**config.mk**
```make
export PLATFORM = asap7
export DESIGN_NAME = instruction_fetch_flat
export DESIGN_NICKNAME = d
export VERILOG_FILES = /design/src/rtl/instruction_fetch_pkg.sv /design/src/rtl/instruction_fetch_if.sv /design/src/rtl/instruction_fetch.sv /design/src/flat_wrapper.sv
export SDC_FILE = /design/constraint.sdc
export NUM_CORES = 1
export LEC_CHECK = 0
export BUFFER_PORTS_ARGS = -buffer_cell BUFx2_ASAP7_75t_R
export CAP_MARGIN = 20
export CELL_PAD_IN_SITES_DETAIL_PLACEMENT = 0
export CELL_PAD_IN_SITES_GLOBAL_PLACEMENT = 1
export CORE_ASPECT_RATIO = 0.7
export CORE_MARGIN = 1
export CORE_UTILIZATION = 41
export CORNER = BC
export DETAILED_ROUTE_END_ITERATION = 6
export GPL_ROUTABILITY_DRIVEN = 0
export PLACE_DENSITY_LB_ADDON = 0.1
export RECOVER_POWER = 25
export SYNTH_ARGS = -nofsm -noshare
export SYNTH_HDL_FRONTEND = slang
export SYNTH_SLANG_ARGS = --single-unit
```
**constraint.sdc**
```tcl
# times in ps, capacitances in fF
create_clock -name clk -period 320 [get_ports clk]
set_input_delay 32 -clock clk [delete_from_list [all_inputs] [get_ports clk]]
set_output_delay 32 -clock clk [all_outputs]
set_load 10 [all_outputs]
```
**src/rtl/instruction_fetch_pkg.sv**
```systemverilog
// Shared definitions for the instruction fetch unit: stage strobe layout,
// one-hot stage encodings and fetch FSM state encodings.
package instruction_fetch_pkg;

   typedef logic [0:3] stage_t;

   localparam int STAGE_FETCH     = 0;
   localparam int STAGE_DECODE    = 1;
   localparam int STAGE_EXECUTE   = 2;
   localparam int STAGE_WRITEBACK = 3;

   // bit 0 of the ascending vector is the leftmost literal bit
   localparam stage_t STAGE_OH_FETCH     = 4'b1000;
   localparam stage_t STAGE_OH_WRITEBACK = 4'b0001;

   typedef enum logic [1:0] {
      ST_IDLE  = 2'd0,
      ST_FETCH = 2'd1,
      ST_DONE  = 2'd2
   } fetch_state_t;

   function automatic logic stage_multihot(input stage_t s);
      int n;
      n = int'(s[STAGE_FETCH]) + int'(s[STAGE_DECODE])
        + int'(s[STAGE_EXECUTE]) + int'(s[STAGE_WRITEBACK]);
      return n > 1;
   endfunction

endpackage

```
**src/rtl/instruction_fetch_if.sv**
```systemverilog
// Program memory read port: request/address out, acknowledge/data back.
interface instruction_fetch_if #(
   parameter int ADDR_WIDTH = 8,
   parameter int DATA_WIDTH = 8
);
   logic                  mem_rd_req;
   logic [0:ADDR_WIDTH-1] mem_addr;
   logic                  mem_rd_ack;
   logic [0:DATA_WIDTH-1] mem_rd_data;

   modport master (output mem_rd_req, mem_addr, input mem_rd_ack, mem_rd_data);
   modport slave  (input mem_rd_req, mem_addr, output mem_rd_ack, mem_rd_data);
endinterface

```
**src/rtl/instruction_fetch.sv**
```systemverilog
// Fetches one multi-byte instruction per stage cycle and advances the PC on
// the writeback strobe.
//
// state    | meaning
// ---------+------------------------------------------------------------
// ST_IDLE  | waiting for the FETCH strobe
// ST_FETCH | reading bytes, req and stall held high
// ST_DONE  | instr valid, waiting for the WRITEBACK strobe to move the PC
module instruction_fetch
   import instruction_fetch_pkg::*;
#(
   parameter int              ADDR_WIDTH  = 8,
   parameter int              DATA_WIDTH  = 8,
   parameter int              INSTR_BYTES = 4,
   parameter logic [0:ADDR_WIDTH-1] RESET_PC = '0
) (
   input  logic                              clk,
   input  logic                              reset,
   input  logic [0:3]                        is_stage,
   input  logic                              branch_en,
   input  logic [0:ADDR_WIDTH-1]             branch_target,
   instruction_fetch_if.master               mem,
   output logic [0:INSTR_BYTES*DATA_WIDTH-1] instr,
   output logic                              instr_valid,
   output logic [0:ADDR_WIDTH-1]             pc,
   output logic                              stall,
   output logic                              stage_err
);

   localparam int IDX_W = (INSTR_BYTES > 1) ? $clog2(INSTR_BYTES) : 1;
   localparam int INSTR_W = INSTR_BYTES * DATA_WIDTH;

   fetch_state_t              state_q, state_d;
   logic [0:ADDR_WIDTH-1]     pc_q, pc_d;
   logic [IDX_W-1:0]          byte_idx_q, byte_idx_d;
   logic [0:INSTR_W-1]        instr_q, instr_d;
   logic                      instr_valid_q, instr_valid_d;
   logic                      stage_err_q, stage_err_d;
   logic                      fetching;

   always_ff @(posedge clk or posedge reset) begin
      if (reset) begin
         state_q       <= ST_IDLE;
         pc_q          <= RESET_PC;
         byte_idx_q    <= '0;
         instr_q       <= '0;
         instr_valid_q <= 1'b0;
         stage_err_q   <= 1'b0;
      end else begin
         state_q       <= state_d;
         pc_q          <= pc_d;
         byte_idx_q    <= byte_idx_d;
         instr_q       <= instr_d;
         instr_valid_q <= instr_valid_d;
         stage_err_q   <= stage_err_d;
      end
   end

   always_comb begin
      state_d       = state_q;
      pc_d          = pc_q;
      byte_idx_d    = byte_idx_q;
      instr_d       = instr_q;
      instr_valid_d = instr_valid_q;
      stage_err_d   = stage_err_q | stage_multihot(is_stage);

      case (state_q)
         ST_IDLE: begin
            if (is_stage == STAGE_OH_FETCH) begin
               state_d       = ST_FETCH;
               instr_valid_d = 1'b0;
               byte_idx_d    = '0;
            end
         end
         ST_FETCH: begin
            if (mem.mem_rd_ack) begin
               instr_d[int'(byte_idx_q)*DATA_WIDTH +: DATA_WIDTH] = mem.mem_rd_data;
               if (byte_idx_q == IDX_W'(INSTR_BYTES - 1)) begin
                  state_d       = ST_DONE;
                  instr_valid_d = 1'b1;
                  byte_idx_d    = '0;
               end else begin
                  byte_idx_d = byte_idx_q + 1'b1;
               end
            end
         end
         ST_DONE: begin
            // a FETCH strobe here is ignored so the PC can never be skipped
            if (is_stage == STAGE_OH_WRITEBACK) begin
               pc_d    = branch_en ? branch_target : pc_q + ADDR_WIDTH'(INSTR_BYTES);
               state_d = ST_IDLE;
            end
         end
         default: state_d = ST_IDLE;
      endcase
   end

   assign fetching        = (state_q == ST_FETCH);
   assign mem.mem_rd_req  = fetching;
   assign mem.mem_addr    = pc_q + ADDR_WIDTH'(byte_idx_q);
   assign stall           = fetching;
   assign instr           = instr_q;
   assign instr_valid     = instr_valid_q;
   assign pc              = pc_q;
   assign stage_err       = stage_err_q;

endmodule
```
**src/flat_wrapper.sv**
```systemverilog
// flat-port wrapper written by rule: the top's interface ports become plain ports
module instruction_fetch_flat import instruction_fetch_pkg::*;
#(
   parameter int              ADDR_WIDTH  = 8,
   parameter int              DATA_WIDTH  = 8,
   parameter int              INSTR_BYTES = 4,
   parameter logic [0:ADDR_WIDTH-1] RESET_PC = '0
)
  (clk, reset, is_stage, branch_en, branch_target, instr, instr_valid, pc, stall, stage_err, mem_mem_rd_req, mem_mem_addr, mem_mem_rd_ack, mem_mem_rd_data);
  instruction_fetch_if #(.ADDR_WIDTH(ADDR_WIDTH), .DATA_WIDTH(DATA_WIDTH)) mem_i ();
  input  logic clk;
  input  logic reset;
  input  logic [0:3] is_stage;
  input  logic branch_en;
  input  logic [0:ADDR_WIDTH-1] branch_target;
  output logic [0:INSTR_BYTES*DATA_WIDTH-1] instr;
  output logic instr_valid;
  output logic [0:ADDR_WIDTH-1] pc;
  output logic stall;
  output logic stage_err;
  output wire logic [$bits(mem_i.mem_rd_req)-1:0] mem_mem_rd_req;
  output wire logic [$bits(mem_i.mem_addr)-1:0] mem_mem_addr;
  input wire logic [$bits(mem_i.mem_rd_ack)-1:0] mem_mem_rd_ack;
  input wire logic [$bits(mem_i.mem_rd_data)-1:0] mem_mem_rd_data;
  assign mem_mem_rd_req = mem_i.mem_rd_req;
  assign mem_mem_addr = mem_i.mem_addr;
  assign mem_i.mem_rd_ack = mem_mem_rd_ack;
  assign mem_i.mem_rd_data = mem_mem_rd_data;
  instruction_fetch #(.ADDR_WIDTH(ADDR_WIDTH), .DATA_WIDTH(DATA_WIDTH), .INSTR_BYTES(INSTR_BYTES), .RESET_PC(RESET_PC)) u_core (.clk(clk), .reset(reset), .is_stage(is_stage), .branch_en(branch_en), .branch_target(branch_target), .mem(mem_i), .instr(instr), .instr_valid(instr_valid), .pc(pc), .stall(stall), .stage_err(stage_err));
endmodule
```
==> out/results.ini, run 1 <==
[status]
status=finished clean

[worst_setup_path]
crit_path_end_kind=output pin
cp_data_required_time_ps=288
timing.reg2reg.setup_slack_ps=99
worst-path-max-fanout=8
rr_worst_depth=4
timing.critical_path.from_type=flip-flop
worst-endpoint-arrival_ps=252
worstSetupPathType=flip-flop to output pin

[die]
core_sq_um=83.28
die_h_um=9.748
fp.dieArea_sq_um=127.4
rows=28
io-pin-count=76
start_util_pct=42.23
floorplan.die.width_um=13.07

[clock_tree]
cts.reportedPaths.clkPinSlew_ps=21
cts.root.buffer_cell=BUFx4_ASAP7_75t_R
clockBufferDepth=2
clock_tree_from_tritoncts=built
clkSinkCount=46
postCtsSetupBuffers=0
cts-buffers-inserted=5
htree_levels=2
cts.repair.resized=0
clkLatencyLatePin_ps=43
ctsHoldBuffers=0

[synth]
synth.yosys.seq_area_share_pct=49.59
synthesis.area_per_instance_sq_um=0.1379
synthFlopType=DFFASRHQNx1_ASAP7_75t_R
synth_area_sq_um=35.17
synth-warning-count=1
number_of_synthesized_register_bits=46
synth.distinct_cells=30
postSynthCellCount=255
postSynth.asyncResetShare_pct=100.0

[detailed_routing]
drt.antenna.violating_nets=0
first_iter_violations=60
viasPerCell=6.000
drc_errors=0
drt_first_pass_iters=3
m4WireLength_um=75
dr_wl_m3_um=281
routedLengthm2_um=315
drt_wl_total_um=710
num_vias=2556
routed_wire_length_per_instance_um=1.667

[placed_design]
io_buffer_count=75
dp.final_hpwl_um=531.2
pre_cts_slack_ps=84.35

[sta]
min_period_over_period_pct=88.78
clock.fmax_mhz=3520
worst_slew_pin_tran_ps=166.2
number_of_max_slew_violations_in_the_final_report=0
timing.final.ws_setup_ps=35.91
fin_worst_skew_ps=2.178
final-hold-violation-count=0
final.setup.tns_ps=0
setup_viol=0
worst_rel_slew_slack_pct=48.08
unrepaired_setup_endpoints_after_global_routing=false
fin_crit_ps=284.1

[global_route]
via_count_of_the_first_global_routing_pass=2318
maximum_number_of_pins_on_one_net_before_global_route_repair=47
grt_first_pass_wirelength_mm=1.101
track_usage_pct=6.775
grt_overflow_total=0

[hold_path]
worst_hold_path.num_cells=2
worstHoldPathType=primary input to flip-flop

[layout]
mostFrequentLayoutCell=BUFx2_ASAP7_75t_R
layout.filler_cells=474
final_nets=394
layout.area.seq_sq_um=17.44
multi_input_comb_area_sq_um=13.88
antenna_cells=0
final_layout_size_suffix_gt1_share_pct=37.30
syn_to_final_growth_pct=24.21
most-common-layout-cells=BUFx2_ASAP7_75t_R (77), INVx1_ASAP7_75t_R (53), DFFASRHQNx1_ASAP7_75t_R (46), TIEHIx1_ASAP7_75t_R (46), NAND2x1_ASAP7_75t_R (27)

[power]
static-leakage-power_nw=21.68
cellPowerDensity_nw_per_um2=30070
vdd.ir_drop.worst_mv=10.70

[job]
drv.max_cap_violation_count=0

[worst paths after layout]
path | startpoint | endpoint
max | u_core.byte_idx_q[0]$_DFFE_PP0P_ | mem_mem_addr[6]
max reg2reg | u_core.state_q[1]$_DFFE_PP0P_ | u_core.instr_valid$_DFFE_PP0P_
min in group asynchronous | reset | u_core.pc[2]$_DFFE_PP0P_
max in group asynchronous | reset | u_core.state_q[1]$_DFFE_PP0P_
min | mem_mem_rd_data[0] | u_core.instr[23]$_DFFE_PP0P_
min reg2reg | u_core.stage_err$_DFF_PP0_ | u_core.stage_err$_DFF_PP0_
[layout make-up]
cell class	instances	area share, %
tie cells	46	4.606
repair buffers	76	12.68
well taps	56	3.738
clock inverters	2	0.3672
inverters	55	5.574
clock buffers	6	1.335
flip-flops and latches	46	39.92
multi-input cells	139	31.78
[cells in the mapped netlist, types with 3 or more instances]
cell type,instances,share of area (%)
AND2x2_ASAP7_75t_R,12,3.0
AND3x1_ASAP7_75t_R,9,2.2
AO21x1_ASAP7_75t_R,19,4.7
AO22x1_ASAP7_75t_R,3,1.1
AO32x1_ASAP7_75t_R,3,1.0
BUFx2_ASAP7_75t_R,6,1.2
BUFx3_ASAP7_75t_R,4,1.0
BUFx6f_ASAP7_75t_R,4,1.7
DFFASRHQNx1_ASAP7_75t_R,46,50
INVx1_ASAP7_75t_R,53,6.6
NAND2x1_ASAP7_75t_R,27,6.7
NOR2x1_ASAP7_75t_R,6,1.5
OA211x2_ASAP7_75t_R,4,1.3
OA21x2_ASAP7_75t_R,26,7.5
OR3x1_ASAP7_75t_R,5,1.2
OR4x1_ASAP7_75t_R,3,0.87
OR5x1_ASAP7_75t_R,4,1.3
XNOR2x2_ASAP7_75t_R,3,1.4
[logic make-up after synthesis]
| logic type | share of synthesized area [%] |
|---|---|
| other | 0.1244 |
| and+or+nand+nor | 19.20 |
| DFF | 49.59 |
| xor gates and xnor gates | 2.280 |
| buffers and inverters | 10.82 |
| adders and majority gates | 0.9536 |
| AOI/OAI and AO/OA | 17.04 |
[critical path, cell delays in order, from the launching register on]
cell                     delay (ps)
DFFASRHQNx1_ASAP7_75t_R          66
NOR2x1_ASAP7_75t_R               18
FAx1_ASAP7_75t_R                 43
NOR2x1_ASAP7_75t_R               23
AO21x1_ASAP7_75t_R               19
AND2x2_ASAP7_75t_R               14
BUFx2_ASAP7_75t_R                24
[stage by stage]
stage	std cells	util (%)	hold WS [ps]	total power [mW]	instance area, sq um
after global placement	418	51.58	46.25	1.203	42.95
after detailed placement	418	51.58	46.13	1.205	42.95
final	426	52.45	5.208	1.313	43.68
after floorplan	300	-	36.88	1.076	37.14
after global routing	426	52.45	4.535	1.352	43.68
after CTS	426	52.47	5.590	1.321	43.70
[where the power goes]
part	leakage [nW]	switching [mW]	internal [mW]
Clock	0.538	0.0739	0.0454
Combinational	15.7	0.517	0.253
Sequential	5.43	0.0827	0.341
Total	21.7	0.673	0.640
[routing by layer]
layer  vias to the layer above  global-route usage [%]  part of all wire (%)
M1                         989                       -                     -
M2                        1358                   17.87                    44
M3                         160                   10.61                    40
M4                          49                   2.719                    11
M5                           0                   2.672                   5.4
M6                           0                       0                     0
M7                           -                       0                     0
[registers in the layout (all words and copies together) (netlist names)]
register            count
u_core.stage_err        1
u_core.instr_valid      1
u_core.pc               8
u_core.state_q          2
u_core.instr           32
u_core.byte_idx_q       2
No activity file was read; power rests on OpenSTA's default activity.
==> run 2: changes to the inputs <==
- CORE_UTILIZATION: 41 -> 37
- CTS_CLUSTER_SIZE: default -> 40
- SETUP_SLACK_MARGIN: default -> 2.0
- clock period: 320 -> 260 ps (I/O delays scaled with it)
==> run 2 against run 1 <==
Critical path depth stayed put. Via count is 4.0% higher. Non-clock buffer count is 10 higher. Sequential share of layout area is 1.0 points lower. Cell count is 2.8% higher. Die area is 8.8% higher. Cell area is 2.6% higher. Flip-flop and latch count stayed put. Worst setup slack worse by 26 ps.
==> out/results.ini, run 2 (synthesis results as in run 1) <==
[sta]
hold-worst-slack_ps=1.109  ; -4.099 ps
number_of_max_slew_violations_in_the_final_report=0  ; unchanged
unrepaired_setup_endpoints_after_global_routing=false
final.setup.tns_ps=0  ; unchanged
timing.final.ws_setup_ps=10.22  ; -25.69 ps
clock.fmax_mhz=4004
setup_viol=0  ; unchanged
final-hold-violation-count=0  ; unchanged
worst_slew_pin_tran_ps=163.1  ; -3.069 ps
min_period_over_period_pct=96.07
worst_rel_slew_slack_pct=49.03  ; +0.96 points
fin_worst_skew_ps=2.191  ; +0.01354 ps
fin_crit_ps=249.8

[worst_setup_path]
crit_path_end_kind=output pin
cp_data_required_time_ps=234  ; -54 ps
r2r_start=u_core.state_q[1]$_DFFE_PP0P_
worst-path-max-fanout=5  ; -3
worst-endpoint-arrival_ps=224  ; -28 ps
rr_worst_depth=4  ; unchanged
r2r-end=u_core.instr[22]$_DFFE_PP0P_
timing.reg2reg.setup_slack_ps=50  ; -49 ps
worstSetupPathType=flip-flop to output pin
timing.critical_path.from_type=flip-flop

[detailed_routing]
dr_wl_m3_um=308  ; +9.6%
drt.antenna.violating_nets=0  ; unchanged
routed_wire_length_per_instance_um=1.749  ; +4.9%
drt_wl_total_um=766  ; +7.9%
drc_errors=0  ; unchanged
m4WireLength_um=67  ; -11%
first_iter_violations=45  ; -25%
viasPerCell=6.071  ; +1.2%
num_vias=2659  ; +4.0%
routedLengthm2_um=346  ; +9.8%
drt_first_pass_iters=4  ; +1

[hold_path]
worstHoldPathType=primary input to flip-flop
holdPathEnd=u_core.instr[5]$_DFFE_PP0P_
worst_hold_path.num_cells=2  ; unchanged
min_from=mem_mem_rd_data[2]

[power]
power.share.switching_pct=49.64  ; -1.6 points
total_power_mw=1.667  ; +27%
vdd.ir_drop.worst_mv=6.679  ; -38%
p_seq_share_pct=30.5  ; -1.8 points
clock_power_share_pct=10.8  ; +1.7 points
static-leakage-power_nw=22.82  ; +5.3%
cellPowerDensity_nw_per_um2=37210  ; +24%
internal-power_uw=839.5  ; +31%
netSwitchingPower_uw=827.5  ; +23%
pwr-share-comb_pct=58.7  ; about the same

[die]
core_sq_um=90.91  ; +9.2%
io-pin-count=76  ; unchanged
rows=29  ; +3.6%
die_h_um=10.16  ; +4.2%
floorplan.die.width_um=13.65  ; +4.5%
fp.dieArea_sq_um=138.7  ; +8.8%
start_util_pct=38.69  ; -3.5 points

[global_route]
via_count_of_the_first_global_routing_pass=2430  ; +4.8%
track_usage_pct=6.887  ; +0.11 points
grt_overflow_total=0  ; unchanged
maximum_number_of_pins_on_one_net_before_global_route_repair=47  ; unchanged
grt_first_pass_wirelength_mm=1.187  ; +7.8%

[layout]
most-common-layout-cells=BUFx2_ASAP7_75t_R (81), INVx1_ASAP7_75t_R (53), DFFASRHQNx1_ASAP7_75t_R (46), TIEHIx1_ASAP7_75t_R (46), NAND2x1_ASAP7_75t_R (27)
antenna_cells=0  ; unchanged
largest_register_ffs=32  ; unchanged
layout.filler_cells=551  ; +16%
mostFrequentLayoutCell=BUFx2_ASAP7_75t_R
final_layout_size_suffix_gt1_share_pct=38.95  ; +1.7 points
syn_to_final_growth_pct=27.40
finish.cell_count_without_fillers=438  ; +2.8%
final_nets=404  ; +2.5%

[placed_design]
post-place-cells=423  ; +1.2%
pre_cts_slack_ps=38.10  ; -46.25 ps
io_buffer_count=75  ; unchanged
dp.final_hpwl_um=562.9  ; +6.0%

[clock_tree]
cts.reportedPaths.clkPinSlew_ps=19  ; about the same
cts.repair.resized=0  ; unchanged
clkLatencyLatePin_ps=42  ; about the same
cts.root.buffer_cell=BUFx4_ASAP7_75t_R
cts-buffers-inserted=5  ; unchanged
htree_levels=2  ; unchanged
clock_tree_from_tritoncts=built
clockBufferDepth=2  ; unchanged
clkSinkCount=46  ; unchanged

[status]
status=finished clean

[job]
drv.max_cap_violation_count=0  ; unchanged

## run 2: critical path, stage by stage (launching register included)
cell	delay, ps
DFFASRHQNx1_ASAP7_75t_R	52
INVx1_ASAP7_75t_R	18
FAx1_ASAP7_75t_R	16
BUFx3_ASAP7_75t_R	20
OR3x1_ASAP7_75t_R	25
XNOR2x2_ASAP7_75t_R	22
BUFx2_ASAP7_75t_R	25
## run 2: how the worst max path moves through the flow
| stage | startpoint | to | slack (ps) |
|---|---|---|---|
| detailed placement | u_core.byte_idx_q[1]$_DFFE_PP0P_ | mem_mem_addr[6] | 38 |
| global route | u_core.byte_idx_q[1]$_DFFE_PP0P_ | mem_mem_addr[4] | 4 |
| finish | u_core.byte_idx_q[1]$_DFFE_PP0P_ | mem_mem_addr[7] | 10 |
| floorplan | u_core.pc[6]$_DFFE_PP0P_ | mem_mem_addr[6] | 52 |
| global placement | u_core.byte_idx_q[1]$_DFFE_PP0P_ | mem_mem_addr[6] | 42 |
| CTS | u_core.byte_idx_q[1]$_DFFE_PP0P_ | mem_mem_addr[4] | 5 |
## run 2: power by group through the flow
| stage | registers, mW | logic [mW] | clock network (mW) |
|---|---|---|---|
| finish | 0.509 | 0.978 | 0.180 |
| global route | 0.516 | 1.01 | 0.191 |
| detailed placement | 0.518 | 0.975 | 0 |
| global placement | 0.518 | 0.973 | 0 |
| CTS | 0.510 | 0.981 | 0.184 |
| floorplan | 0.490 | 0.835 | 0 |
## run 2: final cells by class
cell class	count	area, sq um	share of cell area, %
Clock buffer	8	0.9914	2.213
Inverter	55	2.435	5.434
Multi-Input combinational cell	139	13.88	30.98
Sequential cell	46	17.44	38.92
Tap cell	58	1.691	3.775
Tie cell	46	2.012	4.491
Timing Repair Buffer	86	6.357	14.19
## run 2: repair_timing
item	in CTS	in global routing
setup buffers	2	1
pin swaps	1	0
hold buffers	4	0
endpoints found under the setup margin	5	2
hold endpoints to repair	10	0
## run 2: stage by stage
stage	area (sq um)	utilization, %
after detailed placement	43.27	47.60
final	44.80	49.29
after global routing	44.80	49.29
after CTS	44.73	49.21
after floorplan	37.14	-
after global placement	43.27	47.60
## run 2: routing by layer
layer	up-vias	part of all wire [%]	GRT usage, %
M7	-	0	0
M6	0	0	0
M5	0	5.6	2.729
M4	54	8.7	2.989
M3	140	40	10.94
M2	1456	45	17.62
M1	1009	-	-
==> run 3: changes to the inputs <==
==> constraint.sdc (replaced) <==
# times in ps, capacitances in fF
create_clock -name clk -period 260 [get_ports clk]
set_input_delay 52 -clock clk [delete_from_list [all_inputs] [get_ports clk]]
set_output_delay 52 -clock clk [all_outputs]
set_load 10 [all_outputs]
==> run 3 against run 2 <==
Clock-buffer cell count unchanged. Sequential power is 1% lower. Combinational power hardly changed. Non-clock buffer count unchanged. Power is 1.2% higher. Flip-flop and latch count unchanged. Global-route usage is essentially flat. Cell count unchanged. Hold slack gained 26 ps. Clock power hardly changed. Cell area rose by 0.98%. Largest cell class unchanged. Highest routed layer unchanged.
==> out/results.ini, run 3 (synthesis results as in run 1) <==
[clock_tree]
clkSinkCount=46  ; unchanged
cts-buffers-inserted=5  ; unchanged
clockBufferDepth=2  ; unchanged
cts.reportedPaths.clkPinSlew_ps=19  ; about the same
clock_tree_from_tritoncts=built
clkLatencyLatePin_ps=43  ; about the same
htree_levels=2  ; unchanged
ctsHoldBuffers=0  ; -4
cts.root.buffer_cell=BUFx4_ASAP7_75t_R

[die]
start_util_pct=38.69  ; unchanged
io-pin-count=76  ; unchanged
rows=29  ; unchanged
core_sq_um=90.91  ; unchanged
die_h_um=10.16  ; unchanged
fp.dieArea_sq_um=138.7  ; unchanged
floorplan.die.width_um=13.65  ; unchanged

[worst_setup_path]
cp_data_required_time_ps=208  ; -26 ps
worst-path-max-fanout=5  ; unchanged
worstSetupPathType=flip-flop to output pin
worst-endpoint-arrival_ps=204  ; -20 ps
timing.critical_path.from_type=flip-flop
crit_path_end_kind=output pin

[layout]
mostFrequentLayoutCell=BUFx2_ASAP7_75t_R
syn_to_final_growth_pct=28.65
antenna_cells=0  ; unchanged
final_nets=404  ; unchanged
most-common-layout-cells=BUFx2_ASAP7_75t_R (70), INVx1_ASAP7_75t_R (52), DFFASRHQNx1_ASAP7_75t_R (46), TIEHIx1_ASAP7_75t_R (46), NAND2x1_ASAP7_75t_R (27)
largest_register_ffs=32  ; unchanged
final_layout_size_suffix_gt1_share_pct=39.21  ; +0.26 points

[sta]
clock.fmax_mhz=3913  ; -2.3%
final.setup.tns_ps=0  ; unchanged
number_of_max_slew_violations_in_the_final_report=0  ; unchanged
timing.final.ws_setup_ps=4.433  ; -5.787 ps
min_period_over_period_pct=98.29  ; +2.2 points
unrepaired_setup_endpoints_after_global_routing=true
setup_viol=0  ; unchanged
hold-worst-slack_ps=26.88  ; +25.77 ps
fin_worst_skew_ps=2.523  ; +0.3314 ps
worst_slew_pin_tran_ps=106.9  ; -56.17 ps
fin_crit_ps=255.6  ; +5.787 ps
worst_rel_slew_slack_pct=66.59  ; +18 points
final-hold-violation-count=0  ; unchanged

[global_route]
track_usage_pct=6.851  ; -0.036 points
grt_overflow_total=0  ; unchanged
grt_first_pass_wirelength_mm=1.189  ; +0.17%
maximum_number_of_pins_on_one_net_before_global_route_repair=32  ; -32%
via_count_of_the_first_global_routing_pass=2513  ; +3.4%

[detailed_routing]
drt_first_pass_iters=3  ; -1
drt_wl_total_um=749  ; -2.2%
num_vias=2615  ; -1.7%
drt.antenna.violating_nets=0  ; unchanged
viasPerCell=5.970  ; -1.7%
drc_errors=0  ; unchanged
routed_wire_length_per_instance_um=1.710  ; -2.2%
first_iter_violations=46  ; +2.2%

[placed_design]
io_buffer_count=75  ; unchanged
pre_cts_slack_ps=25.50  ; -12.60 ps
dp.final_hpwl_um=569.5  ; +1.2%

[status]
status=finished clean

[hold_path]
worstHoldPathType=primary input to flip-flop

[power]
total_power_mw=1.687  ; +1.2%
static-leakage-power_nw=23.85  ; +4.5%
cellPowerDensity_nw_per_um2=37290  ; +0.22%
vdd.ir_drop.worst_mv=6.211  ; -7.0%

[job]
drv.max_cap_violation_count=0  ; unchanged

-- run 3: cell types whose count changed in the layout (fill, tap and decap cells not counted) --
cell / previous run / this run
BUFx2_ASAP7_75t_R: 81 / 70
INVx2_ASAP7_75t_R: 2 / 3
BUFx3_ASAP7_75t_R: 6 / 12
BUFx12_ASAP7_75t_R: 1 / 0
BUFx6f_ASAP7_75t_R: 0 / 4
BUFx8_ASAP7_75t_R: 1 / 3
INVx1_ASAP7_75t_R: 53 / 52
-- run 3: routing by layer --
| metal | up-vias | share of wire (%) | wire length [um] | GRT usage, % |
|---|---|---|---|---|
| M2 | 1413 | 43 | 324 | 16.73 |
| M4 | 53 | 10 | 76 | 2.930 |
| M3 | 140 | 41 | 310 | 11.68 |
| M1 | 1009 | - | - | - |
| M7 | - | 0 | 0 | 0 |
| M5 | 0 | 4.9 | 37 | 2.604 |
| M6 | 0 | 0 | 0 | 0 |
-- run 3: power breakdown --
group | internal [mW] | leakage, nW | switching, mW
clock | 0.0979 | 0.837 | 0.0848
combinational | 0.340 | 17.6 | 0.661
sequential | 0.420 | 5.43 | 0.0833
-- run 3: cell type report --
| class | instances | area [sq um] |
|---|---|---|
| flip-flops and latches | 46 | 17.44 |
| repair buffers | 86 | 6.736 |
| fillers | 544 | 45.66 |
| multi-input cells | 139 | 13.88 |
| clock buffers | 8 | 1.035 |
| well taps | 58 | 1.691 |
| tie cells | 46 | 2.012 |
| inverters | 55 | 2.449 |
-- run 3: critical path, cell delays in order, from the launching register on --
cell,delay [ps]
DFFASRHQNx1_ASAP7_75t_R,48
NOR2x1_ASAP7_75t_R,15
FAx1_ASAP7_75t_R,14
BUFx3_ASAP7_75t_R,20
OR3x1_ASAP7_75t_R,24
XNOR2x2_ASAP7_75t_R,23
BUFx6f_ASAP7_75t_R,16
-- run 3: path summary, 6_finish.rpt --
check / from / endpoint / slack [ps] / cells past startpoint
worst max-delay path: u_core.pc[7]$_DFFE_PP0P_ / mem_mem_addr[7] / 4 / 6
worst min-delay path: mem_mem_rd_data[5] / u_core.instr[26]$_DFFE_PP0P_ / 27 / 2
worst max register to register: u_core.state_q[1]$_DFFE_PP0P_ / u_core.instr[6]$_DFFE_PP0P_ / 51 / 4
worst min register to register: u_core.stage_err$_DFF_PP0_ / u_core.stage_err$_DFF_PP0_ / 47 / 2
max in group asynchronous: reset / u_core.stage_err$_DFF_PP0_ / 144 / 3
min in group asynchronous: reset / u_core.instr[20]$_DFFE_PP0P_ / 28 / 2
-- run 3: per-stage QoR --
stage	std cells	instance area, sq um	utilization, %
2_1_floorplan	300	37.14	-
3_3_place_gp	426	43.59	47.96
3_5_place_dp	426	43.59	47.96
4_1_cts	438	45.17	49.69
5_1_grt	438	45.24	49.77
6_report	438	45.24	49.77
-- run 3: what timing repair did --
| action | in CTS | in global routing |
|---|---|---|
| endpoints found under the hold margin | 0 | 0 |
| pin swaps | 1 | 3 |
| setup buffers | 4 | 0 |
| endpoints found under the setup margin | 6 | 6 |
| gates resized for setup | 9 | 6 |
| gates cloned | 0 | 0 |
